## config.mk

```make
export PLATFORM = ihp-sg13g2
export DESIGN_NAME = selector_consignas
export DESIGN_NICKNAME = d
export VERILOG_FILES = /design/src/rtl/selector_consignas_pkg.sv /design/src/rtl/selector_consignas_antirrebote.sv /design/src/rtl/selector_consignas.sv
export SDC_FILE = /design/constraint.sdc
export NUM_CORES = 1
export LEC_CHECK = 0
export BUFFER_PORTS_ARGS = -buffer_cell sg13g2_buf_2
export CAP_MARGIN = 5
export CELL_PAD_IN_SITES_DETAIL_PLACEMENT = 1
export CELL_PAD_IN_SITES_GLOBAL_PLACEMENT = 2
export CORE_UTILIZATION = 42
export DETAILED_ROUTE_END_ITERATION = 6
export PLACE_DENSITY = 0.91
export SYNTH_ARGS = -nofsm -noshare
export SYNTH_HDL_FRONTEND = slang
export SYNTH_SLANG_ARGS = --single-unit
```

## constraint.sdc

```tcl
create_clock -name clock -period 2.02 [get_ports clock]
set_input_delay 0.202 -clock clock [delete_from_list [all_inputs] [get_ports clock]]
set_output_delay 0.202 -clock clock [all_outputs]
set_load 0.02 [all_outputs]
```

## src/rtl/selector_consignas_pkg.sv

```systemverilog
// Shared widths, mode encoding and repeat-FSM states for the setpoint selector.
package selector_consignas_pkg;

    localparam int unsigned FREQ_W = 8;
    localparam int unsigned CORR_W = 10;

    localparam logic CONTROL_FREC = 1'b1;
    localparam logic CONTROL_CORR = 1'b0;

    typedef enum logic [1:0] {
        StIdle,
        StPrimero,
        StRepetir
    } estado_e;

    // Width of a down-counter that must hold values 0 .. n-1 (never narrower than 1 bit).
    function automatic int unsigned cnt_width(input int unsigned n);
        int unsigned w;
        w = $clog2(n);
        return (w < 1) ? 1 : w;
    endfunction

endpackage

```

## src/rtl/selector_consignas_antirrebote.sv

```systemverilog
// Two-flop synchronizer followed by a debounce counter for one raw push-button.
module antirrebote #(
    parameter int unsigned DEBOUNCE_CYCLES = 1_000_000
) (
    input  logic clk_i,
    input  logic rst_i,
    input  logic btn_i,
    output logic nivel_o
);

    localparam int unsigned CntW = $clog2(DEBOUNCE_CYCLES + 1);

    logic            sync1_q, sync2_q;
    logic            nivel_q, nivel_d;
    logic [CntW-1:0] cnt_q, cnt_d;

    always_ff @(posedge clk_i) begin
        if (rst_i) begin
            sync1_q <= 1'b0;
            sync2_q <= 1'b0;
            nivel_q <= 1'b0;
            cnt_q   <= '0;
        end else begin
            sync1_q <= btn_i;
            sync2_q <= sync1_q;
            nivel_q <= nivel_d;
            cnt_q   <= cnt_d;
        end
    end

    // Level flips on the sample after DEBOUNCE_CYCLES differing samples; any match restarts.
    always_comb begin
        nivel_d = nivel_q;
        cnt_d   = '0;
        if (sync2_q != nivel_q) begin
            if (cnt_q == CntW'(DEBOUNCE_CYCLES)) begin
                nivel_d = sync2_q;
            end else begin
                cnt_d = cnt_q + 1'b1;
            end
        end
    end

    assign nivel_o = nivel_q;

endmodule

```

## src/rtl/selector_consignas.sv

```systemverilog
// Debounced button entry of frequency/current setpoints with auto-repeat and mode toggle.
module selector_consignas
    import selector_consignas_pkg::*;
#(
    parameter int unsigned DEBOUNCE_CYCLES = 1_000_000,
    parameter int unsigned REPEAT_DELAY    = 50_000_000,
    parameter int unsigned REPEAT_RATE     = 10_000_000,
    parameter int unsigned FREQ_MAX        = 200,
    parameter int unsigned CORR_MAX        = 1000,
    parameter int unsigned FREQ_INIT       = 50,
    parameter int unsigned CORR_INIT       = 0
) (
    input  logic              clock,
    input  logic              reset,
    input  logic              btn_arriba,
    input  logic              btn_abajo,
    input  logic              btn_modo,
    output logic [FREQ_W-1:0] frecuencia,
    output logic [CORR_W-1:0] corriente,
    output logic              control,
    output logic              cambio
);

    localparam int unsigned TimerW =
        cnt_width((REPEAT_DELAY > REPEAT_RATE) ? REPEAT_DELAY : REPEAT_RATE);

    logic arriba, abajo, modo;
    logic arriba_prev_q, abajo_prev_q, modo_prev_q;
    logic sube, baja, modo_sube;

    estado_e           estado_q, estado_d;
    logic [TimerW-1:0] timer_q, timer_d;
    logic              dir_q, dir_d;
    logic              bloqueo_q, bloqueo_d;
    logic              paso;

    logic [FREQ_W-1:0] frec_q, frec_d;
    logic [CORR_W-1:0] corr_q, corr_d;
    logic              control_q, control_d;
    logic              cambio_q, cambio_d;

    antirrebote #(.DEBOUNCE_CYCLES(DEBOUNCE_CYCLES)) u_arriba (
        .clk_i   (clock),
        .rst_i   (reset),
        .btn_i   (btn_arriba),
        .nivel_o (arriba)
    );

    antirrebote #(.DEBOUNCE_CYCLES(DEBOUNCE_CYCLES)) u_abajo (
        .clk_i   (clock),
        .rst_i   (reset),
        .btn_i   (btn_abajo),
        .nivel_o (abajo)
    );

    antirrebote #(.DEBOUNCE_CYCLES(DEBOUNCE_CYCLES)) u_modo (
        .clk_i   (clock),
        .rst_i   (reset),
        .btn_i   (btn_modo),
        .nivel_o (modo)
    );

    assign sube      = arriba & ~arriba_prev_q;
    assign baja      = abajo & ~abajo_prev_q;
    assign modo_sube = modo & ~modo_prev_q;

    logic ambos, liberado, cancela, expira, arranque;

    assign ambos    = arriba & abajo;
    // dir_q = 1 means arriba is the button driving the current repeat sequence.
    assign liberado = dir_q ? ~arriba : ~abajo;
    assign cancela  = modo_sube | ambos | liberado;
    assign expira   = (timer_q == '0);
    assign arranque = ~modo_sube & ~bloqueo_q & ~ambos & (sube | baja);

    always_ff @(posedge clock) begin
        if (reset) begin
            arriba_prev_q <= 1'b0;
            abajo_prev_q  <= 1'b0;
            modo_prev_q   <= 1'b0;
            estado_q      <= StIdle;
            timer_q       <= '0;
            dir_q         <= 1'b0;
            bloqueo_q     <= 1'b0;
            frec_q        <= FREQ_W'(FREQ_INIT);
            corr_q        <= CORR_W'(CORR_INIT);
            control_q     <= CONTROL_FREC;
            cambio_q      <= 1'b0;
        end else begin
            arriba_prev_q <= arriba;
            abajo_prev_q  <= abajo;
            modo_prev_q   <= modo;
            estado_q      <= estado_d;
            timer_q       <= timer_d;
            dir_q         <= dir_d;
            bloqueo_q     <= bloqueo_d;
            frec_q        <= frec_d;
            corr_q        <= corr_d;
            control_q     <= control_d;
            cambio_q      <= cambio_d;
        end
    end

    always_comb begin
        estado_d = estado_q;
        unique case (estado_q)
            StIdle:    if (arranque) estado_d = StPrimero;
            StPrimero: begin
                if (cancela)     estado_d = StIdle;
                else if (expira) estado_d = StRepetir;
            end
            StRepetir: if (cancela) estado_d = StIdle;
            default:   estado_d = StIdle;
        endcase
    end

    always_comb begin
        paso    = 1'b0;
        timer_d = timer_q;
        dir_d   = dir_q;
        unique case (estado_q)
            StIdle: begin
                if (arranque) begin
                    paso    = 1'b1;
                    dir_d   = sube;
                    timer_d = TimerW'(REPEAT_DELAY - 1);
                end
            end
            StPrimero, StRepetir: begin
                if (!cancela) begin
                    if (expira) begin
                        paso    = 1'b1;
                        timer_d = TimerW'(REPEAT_RATE - 1);
                    end else begin
                        timer_d = timer_q - 1'b1;
                    end
                end
            end
            default: timer_d = '0;
        endcase
    end

    // Holding both buttons locks out stepping until both are released again.
    always_comb begin
        bloqueo_d = bloqueo_q;
        if (ambos)                 bloqueo_d = 1'b1;
        else if (!arriba && !abajo) bloqueo_d = 1'b0;
    end

    always_comb begin
        frec_d    = frec_q;
        corr_d    = corr_q;
        control_d = control_q;
        cambio_d  = 1'b0;
        if (modo_sube) begin
            control_d = ~control_q;
            cambio_d  = 1'b1;
        end else if (paso) begin
            if (control_q == CONTROL_FREC) begin
                if (dir_d && frec_q < FREQ_W'(FREQ_MAX)) begin
                    frec_d   = frec_q + 1'b1;
                    cambio_d = 1'b1;
                end else if (!dir_d && frec_q != '0) begin
                    frec_d   = frec_q - 1'b1;
                    cambio_d = 1'b1;
                end
            end else begin
                if (dir_d && corr_q < CORR_W'(CORR_MAX)) begin
                    corr_d   = corr_q + 1'b1;
                    cambio_d = 1'b1;
                end else if (!dir_d && corr_q != '0) begin
                    corr_d   = corr_q - 1'b1;
                    cambio_d = 1'b1;
                end
            end
        end
    end

    assign frecuencia = frec_q;
    assign corriente  = corr_q;
    assign control    = control_q;
    assign cambio     = cambio_q;

endmodule

```

==> results of run 1 <==
-- critical path, delay by kind of cell (launching register included) --
kind | cells | cell delay [ps]
AOI/OAI and AO/OA | 2 | 210
buffers and inverters | 2 | 310
and+or+nand+nor | 5 | 1000
DFF | 1 | 200
-- state kept, by name (all words and copies together), names as in the netlist, 2 cells and up --
| signal | cells |
|---|---|
| u_abajo.cnt_q | 20 |
| estado_q | 2 |
| u_arriba.cnt_q | 20 |
| u_modo.cnt_q | 20 |
| corriente | 10 |
| frecuencia | 8 |
| timer_q | 26 |
-- power by group --
group	internal (mW)	switching [mW]	total, mW
clock network	2.35	0.945	3.30
logic	0.0170	0.0542	0.0713
registers	3.27	0.00352	3.27
-- final timing paths --
check,to,depth (start not counted)
max,corriente[3]$_SDFFE_PP0P_,9
min reg2reg,u_arriba.sync2_q$_SDFF_PP0_,1
min,u_abajo.sync2_q$_SDFF_PP0_,2
max reg2reg,corriente[3]$_SDFFE_PP0P_,9
-- cell families (layout without fill, tap and decap cells) --
logic type / count (synthesis) / count (layout) / share of synthesized area [%]
flip-flops: 122 / 122 / 49.0
buffers and inverters: 83 / 150 / 4.93
multiplexers: 11 / 11 / 1.64
XOR/XNOR: 65 / 65 / 7.74
AO/OA/AOI/OAI: 132 / 132 / 10.6
AND/OR/NAND/NOR: 352 / 352 / 26.0
other: 1 / 122 / 0.0595
-- routing by layer --
layer	vias up	routed length [um]
Metal5	-	0
Metal1	2965	-
Metal3	60	9000
Metal2	2574	13600
Metal4	0	266
-- cell type report --
class | instances | area (um2) | area share (%)
tie cells | 122 | 885 | 6.01
inverters | 31 | 169 | 1.15
clock inverters | 6 | 32.7 | 0.222
repair buffers | 64 | 550 | 3.73
clock buffers | 49 | 1500 | 10.2
multi-input cells | 560 | 5600 | 38.1
flip-flops and latches | 122 | 5980 | 40.6
-- cells in the final DEF (no fill, tap or decap), drive strengths merged, types with 20 or more instances in the layout --
master and n:
nor3 20, nor4 23, o21ai 45, nor2 108, nor2b 25, inv 37, nand3 46, dfrbpq 122
a21oi 65, buf 109, xor2 33, or3 20, nand2 54, tiehi 122, xnor2 32
-- repair_timing --
item                                   in CTS  in global routing
setup endpoints to repair                   0                  1
setup buffers                               0                  1
endpoints found under the hold margin       3                  0
hold buffers                                4                  0
==> flow_summary.yaml, run 1 <==
clock_network:
  root_buffer: "buf_8"
  clk_path_buf_depth: 3
  clock_sinks: 122
  insertion_delay_ps: 370
  cts.htree.levels: 5
  cts_tree: "done"
  ctsResizeCount: 0
  numCtsBuffers: 49
  clk_pin_slew_ps: 30
die:
  initial_core_util_pct: 43.1
  die_w_um: 205
  ios: 25
  rows: 44
  die_area_um2: 42200
  die_y_um: 205
  core_area_um2: 28300
  num_tap_cells: 0
logic_synthesis:
  synth_seq_cells: 122
  synth.top_cell.area_share_pct: 49.0
  seq_area_frac_synth_pct: 49.0
  synth_area_leaders: "dfrbpq_1 (49%), nor2_1 (6.4%), a21oi_1 (4.5%)"
  synthFlopType: "dfrbpq_1"
  ys_warn_count: 1
  synth_area_um2: 12200
  syn_inst: 766
  synth_most_common_cell: "dfrbpq_1"
  synth_area_per_cell_um2: 15.9
  ys_top_cells_by_count: "dfrbpq_1 (122), nor2_1 (108), a21oi_1 (61)"
  yosys.cell_types.count: 33
  yosysTopAreaCell: "dfrbpq_1"
timing:
  fin_worst_skew_ps: 6.84
  tns_ps: 0
  fin_hold_ws_ps: 24.7
  period_needed_ps: 1840
  slew-limit-headroom_pct: 83.9
  slew_violations: 0
  drv_fanout: 1
  worst_pin_slew_ps: 403
  period_share_pct: 91.0
  setup_violations: 0
  max_freq_mhz: 544
  hold_violations: 0
  layout_setup_ws_ps: 182
  rsz0062_at_grt: "false"
global_routing:
  antenna_found_initial: 0
  grt_util_metal4_pct: 0.0527
  grt-busiest-layer: "Metal2"
  grt_max_degree: 17
  grtUsageTotal_pct: 7.48
  grt_use_metal3_pct: 10.6
  grt_pass1_wl_um: 37500
  grt_pass1_vias: 5949
  use_metal2_pct: 20.3
  overflow: 0
finish:
  fin_util_pct: 52.1
  nets: 955
  n_fill_cell: 1933
  final_cell_area_um2: 14700
  syn_to_final_growth_pct: 20.8
  layout-drive-gt1-share_pct: 9.01
  stdcell_count: 954
  antenna_cells: 0
power:
  p_total_mw: 6.64
  p_per_area_nw_per_um2: 451
  ir_worst_vdd_mv: 13.8
  p_leak_nw: 828
critical_path:
  crit_chain: "nor4_2 > nand4_1 > buf_2 > nor4_2 > a21oi_2 > or3_1 > buf_1 > or3_1 > a21oi_1"
  slowest_delay_ps: 290
  end_kind: "flop"
  worstSetupPathType: "flop to flop"
  cp.arrival_ps: 2080
  cp.required_ps: 2260
  critical-path-slowest-cell: "or3_1"
  timing.rr.start: "timer_q[3]$_SDFFE_PP0P_"
  startpoint: "timer_q[3]$_SDFFE_PP0P_"
  rrSetupSlack_ps: 180
  worstPathMaxFanout: 8
  setup.worst_path.start_class: "flop"
route:
  vias_per_cell: 5.87
  antenna_left: 0
  wl_um: 22800
  vias: 5599
  drc_errors: 0
  drtIter0Drc: 293
  routedWlPerCell_um: 23.9
  dr.pass1.iters: 4
status:
  violations: "fanout limit"
  outcome: "complete, but fails checks"
place:
  portBuffers: 24
  pre_cts_slack_ps: 200
  dp.cells: 894
  hpwl_um: 16700
  dpl_cell_area_um2: 13100
  gp_congestion: 0.466
worst_hold_path:
  hold_class: "input port to flop"
  min_from: "reset"
flow_run:
  cap_violations: 0
Note: power is estimated with default switching activity, not from simulation.
==> run 2: changes to the inputs <==
--- a/config.mk
+++ b/config.mk
@@ -5,13 +5,14 @@
 export SDC_FILE = /design/constraint.sdc
 export NUM_CORES = 1
 export LEC_CHECK = 0
+export ABC_AREA = 1
 export BUFFER_PORTS_ARGS = -buffer_cell sg13g2_buf_2
 export CAP_MARGIN = 5
 export CELL_PAD_IN_SITES_DETAIL_PLACEMENT = 1
 export CELL_PAD_IN_SITES_GLOBAL_PLACEMENT = 2
-export CORE_UTILIZATION = 42
+export CORE_UTILIZATION = 40
 export DETAILED_ROUTE_END_ITERATION = 6
-export PLACE_DENSITY = 0.91
+export PLACE_DENSITY = 0.9
 export SYNTH_ARGS = -nofsm -noshare
 export SYNTH_HDL_FRONTEND = slang
 export SYNTH_SLANG_ARGS = --single-unit
==> run 2 against run 1 <==
  * Largest power group unchanged
  * Core utilization up 1.6 points
  * Hold slack better by 170 ps
  * Highest routed layer unchanged
  * Count of clock-buffer cells in the layout unchanged
  * Clock skew down 3.1 ps
  * Routed wire length down 4.5%
  * Cell count up 12%
  * The flow finishes with violations (fanout limit, setup timing)
  * Synthesized cell count up 1.0%
==> flow_summary.yaml, run 2 <==
logic_synthesis:
  yosysTopAreaCell: "dfrbpq_1"
  synth.top_cell.area_share_pct: 52.1
  synth_most_common_cell: "dfrbpq_1"
  synth_area_leaders: "dfrbpq_1 (52%), nor2_1 (7.0%), nand2_1 (6.3%)"
  yosys.cell_types.count: 31
  synth_seq_cells: 122
  synthFlopType: "dfrbpq_1"
  synth_area_per_cell_um2: 14.8
  synth_area_um2: 11500
  ys_top_cells_by_count: "dfrbpq_1 (122), nor2_1 (110), inv_1 (100), nand2_1 (100), nor3_1 (65)"
  syn_inst: 774
  ys_warn_count: 1
  seq_area_frac_synth_pct: 52.1
timing:
  rsz0062_at_grt: "true"
  fin_worst_skew_ps: 3.76
  drv_fanout: 1
  worst_pin_slew_ps: 305
  slew-limit-headroom_pct: 87.9
  slew_violations: 0
  layout_setup_ws_ps: -131
  period_share_pct: 106
  max_freq_mhz: 465
  setup_violations: 19
  period_needed_ps: 2150
  tns_ps: -1690
  hold_violations: 0
finish:
  final_cell_area_um2: 15100
  largest_reg_flops: 26
  layout_commonest_cell: "tiehi"
  nets: 1067
  layout-drive-gt1-share_pct: 17.0
  syn_to_final_growth_pct: 31.6
  final_cell_mix: "tiehi (122), dfrbpq_1 (116), nor2_1 (102)"
  antenna_cells: 0
  largest-register: "timer_q"
die:
  ios: 25
  initial_core_util_pct: 40.8
  num_tap_cells: 0
  die_w_um: 204
  die_y_um: 204
  die_area_um2: 41800
  rows: 44
  core_area_um2: 28100
global_routing:
  overflow: 0
  grt_pass1_wl_um: 35600
  grtUsageTotal_pct: 7.14
  grt_pass1_vias: 6036
  antenna_found_initial: 0
  grt_max_degree: 17
power:
  p_int_mw: 5.64
  p_leak_nw: 792
  swShare_pct: 15.1
  p_switching_mw: 1.01
  ir_worst_vdd_mv: 7.91
  seq_power_share_pct: 49.3
  comb_power_share_pct: 1.0
  p_per_area_nw_per_um2: 440
  pwr-share-clk_pct: 49.7
clock_network:
  numCtsBuffers: 49
  clk_path_buf_depth: 3
  clock_sinks: 122
  root_buffer: "buf_8"
  clk_pin_slew_ps: 30
  cts.htree.levels: 5
  insertion_delay_ps: 370
  cts_tree: "done"
route:
  antenna_left: 0
  wl_um: 21800
  routedWlPerCell_um: 20.4
  wl_metal3_um: 8560
  wl_metal2_um: 12900
  vias_per_cell: 5.19
  dr.pass1.iters: 4
  vias: 5536
  wl_metal4_um: 336
  drc_errors: 0
  drtIter0Drc: 168
critical_path:
  r2r-end: "frecuencia[5]$_SDFFE_PP1P_"
  worstPathMaxFanout: 4
  startpoint: "timer_q[0]$_SDFFE_PP0P_"
  critical-path-slowest-cell: "dfrbpq_2"
  timing.rr.start: "timer_q[0]$_SDFFE_PP0P_"
  worstSetupPathType: "flop to flop"
  slowest_delay_ps: 180
  end_kind: "flop"
  crit_chain: "nor2_2 > nand2_2 > nor2_2 > nand2b_2 > nor2_2 > nand4_1 > nor3_2 > nand3_1 > nor3_2 > nand3_1 > nor3_2 > nand3_1 > buf_1 > nand2_2 > buf_2 > nand2_2 > buf_8 > a21oi_1 > o21ai_1"
  rrSetupSlack_ps: -130
  cp.arrival_ps: 2390
  setup.worst_path.start_class: "flop"
  cp.required_ps: 2260
  reg2reg_depth: 19
place:
  dpl_cell_area_um2: 12900
  hpwl_um: 14600
  portBuffers: 24
  gp_congestion: 0.464
status:
  outcome: "complete, but fails checks"
  violations: "fanout limit, setup timing"
worst_hold_path:
  holdPathEnd: "timer_q[6]$_SDFFE_PP0P_"
  hold_class: "input port to flop"
  min_from: "reset"
  worstHoldPathCells: 3
flow_run:
  cap_violations: 0
==> run 2: worst max-delay path by stage <==
| stage | end | slack (ps) | cells past startpoint |
|---|---|---|---|
| floorplan | frecuencia[6]$_SDFFE_PP0P_ | 20 | 17 |
| global placement | u_abajo.cnt_q[19]$_SDFF_PP0_ | 50 | 24 |
| detailed placement | corriente[1]$_SDFFE_PP0P_ | -30 | 17 |
| CTS | frecuencia[5]$_SDFFE_PP1P_ | 2 | 17 |
| global route | corriente[1]$_SDFFE_PP0P_ | -310 | 18 |
| finish | frecuencia[5]$_SDFFE_PP1P_ | -130 | 19 |
==> run 2: layer usage <==
layer / vias to the layer above / track usage [%] / share of wire, %
Metal5: - / 0 / 0
Metal4: 0 / 0.373 / 1.5
Metal3: 41 / 10.6 / 39
Metal2: 2427 / 18.5 / 59
Metal1: 3068 / - / -
==> run 2: repair_timing <==
| action | in CTS | in global routing |
|---|---|---|
| hold endpoints to repair | 3 | 0 |
| pin swaps | 2 | 10 |
| setup buffers | 30 | 19 |
| hold buffers | 3 | 0 |
| endpoints found under the setup margin | 20 | 46 |
| resized for setup | 8 | 65 |
| cloned | 0 | 0 |
==> run 2: power groups by stage <==
stage          Combinational (mW)  Clock [mW]  Sequential [mW]
6_report                   0.0665        3.30             3.27
4_1_cts                    0.0614        3.34             3.27
3_3_place_gp               0.0575           0             3.30
2_1_floorplan              0.0434           0             3.30
5_1_grt                    0.0782        3.47             3.27
3_5_place_dp               0.0578           0             3.30
==> run 2: kinds of logic after synthesis <==
kind of cell              Yosys count  share of synthesized area (%)
and+or+nand+nor                   377                           27.7
xor gates and xnor gates           28                           3.54
buffers and inverters             122                           6.49
AOI/OAI and AO/OA                 124                           10.1
other                               1                         0.0633
DFF                               122                           52.1
==> run 2: layout make-up <==
| cell class | instances | area, um2 |
|---|---|---|
| clock buffers | 49 | 1500 |
| clock inverters | 6 | 32.7 |
| inverters | 102 | 572 |
| repair buffers | 136 | 1160 |
| flip-flops and latches | 122 | 5990 |
| tie cells | 122 | 885 |
| fillers | 1960 | 13000 |
| multi-input cells | 529 | 4950 |
==> run 2: worst max-delay path: cells and delay by family, from the launching register on <==
| kind | cells | cell delay [ps] |
|---|---|---|
| AOI/OAI and AO/OA | 2 | 140 |
| DFF | 1 | 180 |
| and+or+nand+nor | 14 | 1400 |
| buffers and inverters | 3 | 320 |
==> run 2: stage by stage <==
step           instances  total power, mW  setup slack (ps)  hold slack (ps)  utilization, %
2_1_floorplan        895             3.34              23.0              246               -
3_3_place_gp         970             3.35              53.3              248            45.9
3_5_place_dp         970             3.36             -25.5              250            45.9
4_1_cts             1058             6.67              1.87              167            52.5
5_1_grt             1066             6.82              -309              189            53.7
6_report            1066             6.64              -131              194            53.7
==> run 3: changes to the inputs <==
--- a/config.mk
+++ b/config.mk
@@ -12,7 +12,7 @@
 export CELL_PAD_IN_SITES_GLOBAL_PLACEMENT = 2
 export CORE_UTILIZATION = 40
 export DETAILED_ROUTE_END_ITERATION = 6
-export PLACE_DENSITY = 0.9
+export PLACE_DENSITY_LB_ADDON = 0.1
 export SYNTH_ARGS = -nofsm -noshare
 export SYNTH_HDL_FRONTEND = slang
 export SYNTH_SLANG_ARGS = --single-unit
==> run 3 against run 2 <==
  * The flow still finishes with violations (fanout limit, setup timing)
  * Register-to-register slack is essentially flat
  * Cell count grew 5.2%
  * Critical path type unchanged
  * Final area grew 2.4%
  * Count of clock-buffer cells in the layout is the same
  * Worst setup slack gained 12 ps
  * Critical endpoint is now frecuencia[2]$_SDFFE_PP0P_
==> flow_summary.yaml, run 3 (same netlist as run 2, synthesis figures left out) <==
finish:
  multi_input_area_um2: 4920
  final_cell_mix: "buf_1 (156), tiehi (122), dfrbpq_1 (117)"
  syn_to_final_growth_pct: 34.7
  nets: 1122
  final_cell_area_um2: 15500
  layout-drive-gt1-share_pct: 15.5
  layout_commonest_cell: "buf_1"
  stdcell_count: 1121
  largest_reg_flops: 26
  antenna_cells: 0
  seq_area_um2: 5990
  largest-register: "timer_q"
  n_fill_cell: 1978
clock_network:
  root_buffer: "buf_8"
  insertion_delay_ps: 380
  clock_sinks: 122
  clk_path_buf_depth: 3
  cts_tree: "done"
  numCtsBuffers: 49
  clk_pin_slew_ps: 20
  cts.htree.levels: 5
critical_path:
  worstPathMaxFanout: 7
  crit_chain: "nor2_2 > nand2_2 > nor2_2 > nand2b_2 > nor2_2 > nand4_1 > nor3_2 > nand3_1 > nor3_2 > nand3_1 > nor3_2 > nand3_1 > buf_4 > nand2_2 > buf_1 > nand2_2 > buf_1 > a21oi_1"
  cp.arrival_ps: 2380
  setup.worst_path.start_class: "flop"
  end_kind: "flop"
  critical-path-slowest-cell: "dfrbpq_2"
  cp.required_ps: 2260
  worstSetupPathType: "flop to flop"
  slowest_delay_ps: 180
timing:
  hold_violations: 0
  tns_ps: -1910
  period_needed_ps: 2140
  worst_pin_slew_ps: 353
  slew-limit-headroom_pct: 85.9
  rsz0062_at_grt: "true"
  slew_violations: 0
  drv_fanout: 1
  layout_setup_ws_ps: -120
  fin_worst_skew_ps: 15.0
  period_share_pct: 106
  setup_violations: 21
  max_freq_mhz: 467
die:
  num_tap_cells: 0
  core_area_um2: 28100
  die_area_um2: 41800
  rows: 44
  die_w_um: 204
  die_y_um: 204
  ios: 25
  initial_core_util_pct: 40.8
route:
  wl_metal2_um: 14000
  top_layer_used: "Metal4"
  wl_metal4_um: 415
  wl_metal3_um: 8880
  drc_errors: 0
  routedWlPerCell_um: 20.8
  wl_um: 23300
  vias_per_cell: 5.21
  drtIter0Drc: 170
  vias: 5843
  dr.pass1.iters: 4
  antenna_left: 0
flow_run:
  cap_violations: 0
worst_hold_path:
  hold_class: "flop to flop"
place:
  portBuffers: 24
  dp.cells: 961
  hpwl_um: 15400
  gp_congestion: 0.468
  dpl_cell_area_um2: 12800
power:
  ir_worst_vdd_mv: 7.22
  p_leak_nw: 760
  p_per_area_nw_per_um2: 430
global_routing:
  grt_pass1_vias: 5876
  grt_max_degree: 17
  grt_pass1_wl_um: 35100
  antenna_found_initial: 0
  grtUsageTotal_pct: 7.02
  overflow: 0
status:
  outcome: "complete, but fails checks"
  violations: "fanout limit, setup timing"
-- run 3: repair_timing --
action / in CTS / in global routing
endpoints found under the hold margin: 4 / 0
cloned: 0 / 0
setup endpoints to repair: 24 / 46
hold buffers: 4 / 0
gates resized for setup: 15 / 55
setup buffers: 25 / 82
pin swaps: 4 / 20
-- run 3: layer usage --
metal | vias to the layer above | GRT usage, %
Metal5 | - | 0
Metal3 | 75 | 10.4
Metal4 | 0 | 0
Metal1 | 3179 | -
Metal2 | 2589 | 18.6
-- run 3: cell type report --
type | count | share of cell area [%]
Multi-Input combinational cell | 529 | 31.8
Timing Repair Buffer | 191 | 9.98
Sequential cell | 122 | 38.7
Inverter | 102 | 3.76
Clock buffer | 49 | 9.73
Clock inverter | 6 | 0.211
Tie cell | 122 | 5.73
-- run 3: through the flow --
stage / setup WS, ps / hold WS (ps) / power, mW / util [%]
5_1_grt: -341 / 267 / 6.82 / 55.0
3_3_place_gp: -11.9 / 249 / 3.35 / 45.7
2_1_floorplan: 23.0 / 246 / 3.34 / -
6_report: -120 / 255 / 6.64 / 55.0
4_1_cts: -15.0 / 254 / 6.66 / 52.3
3_5_place_dp: -99.5 / 251 / 3.36 / 45.7
-- run 3: final timing paths --
kind,startpoint,to,slack [ps],cells past startpoint
worst max-delay path,timer_q[0]$_SDFFE_PP0P_,frecuencia[2]$_SDFFE_PP0P_,-120,18
worst min-delay path,u_modo.sync1_q$_SDFF_PP0_,u_modo.sync2_q$_SDFF_PP0_,260,1
worst max register to register,timer_q[0]$_SDFFE_PP0P_,frecuencia[2]$_SDFFE_PP0P_,-120,18
worst min register to register,u_modo.sync1_q$_SDFF_PP0_,u_modo.sync2_q$_SDFF_PP0_,260,1
-- run 3: power breakdown --
part	total (mW)	switching [mW]	internal, mW
logic	0.0680	0.0532	0.0147
registers	3.27	0.00219	3.27
clock network	3.30	0.948	2.35
total	6.64	1.00	5.64
-- run 3: critical path, delay by kind of cell (launching register included) --
family | cells | cell delay, ps
AOI/OAI and AO/OA | 1 | 70
buffers and inverters | 3 | 310
and+or+nand+nor | 14 | 1450
DFF | 1 | 180
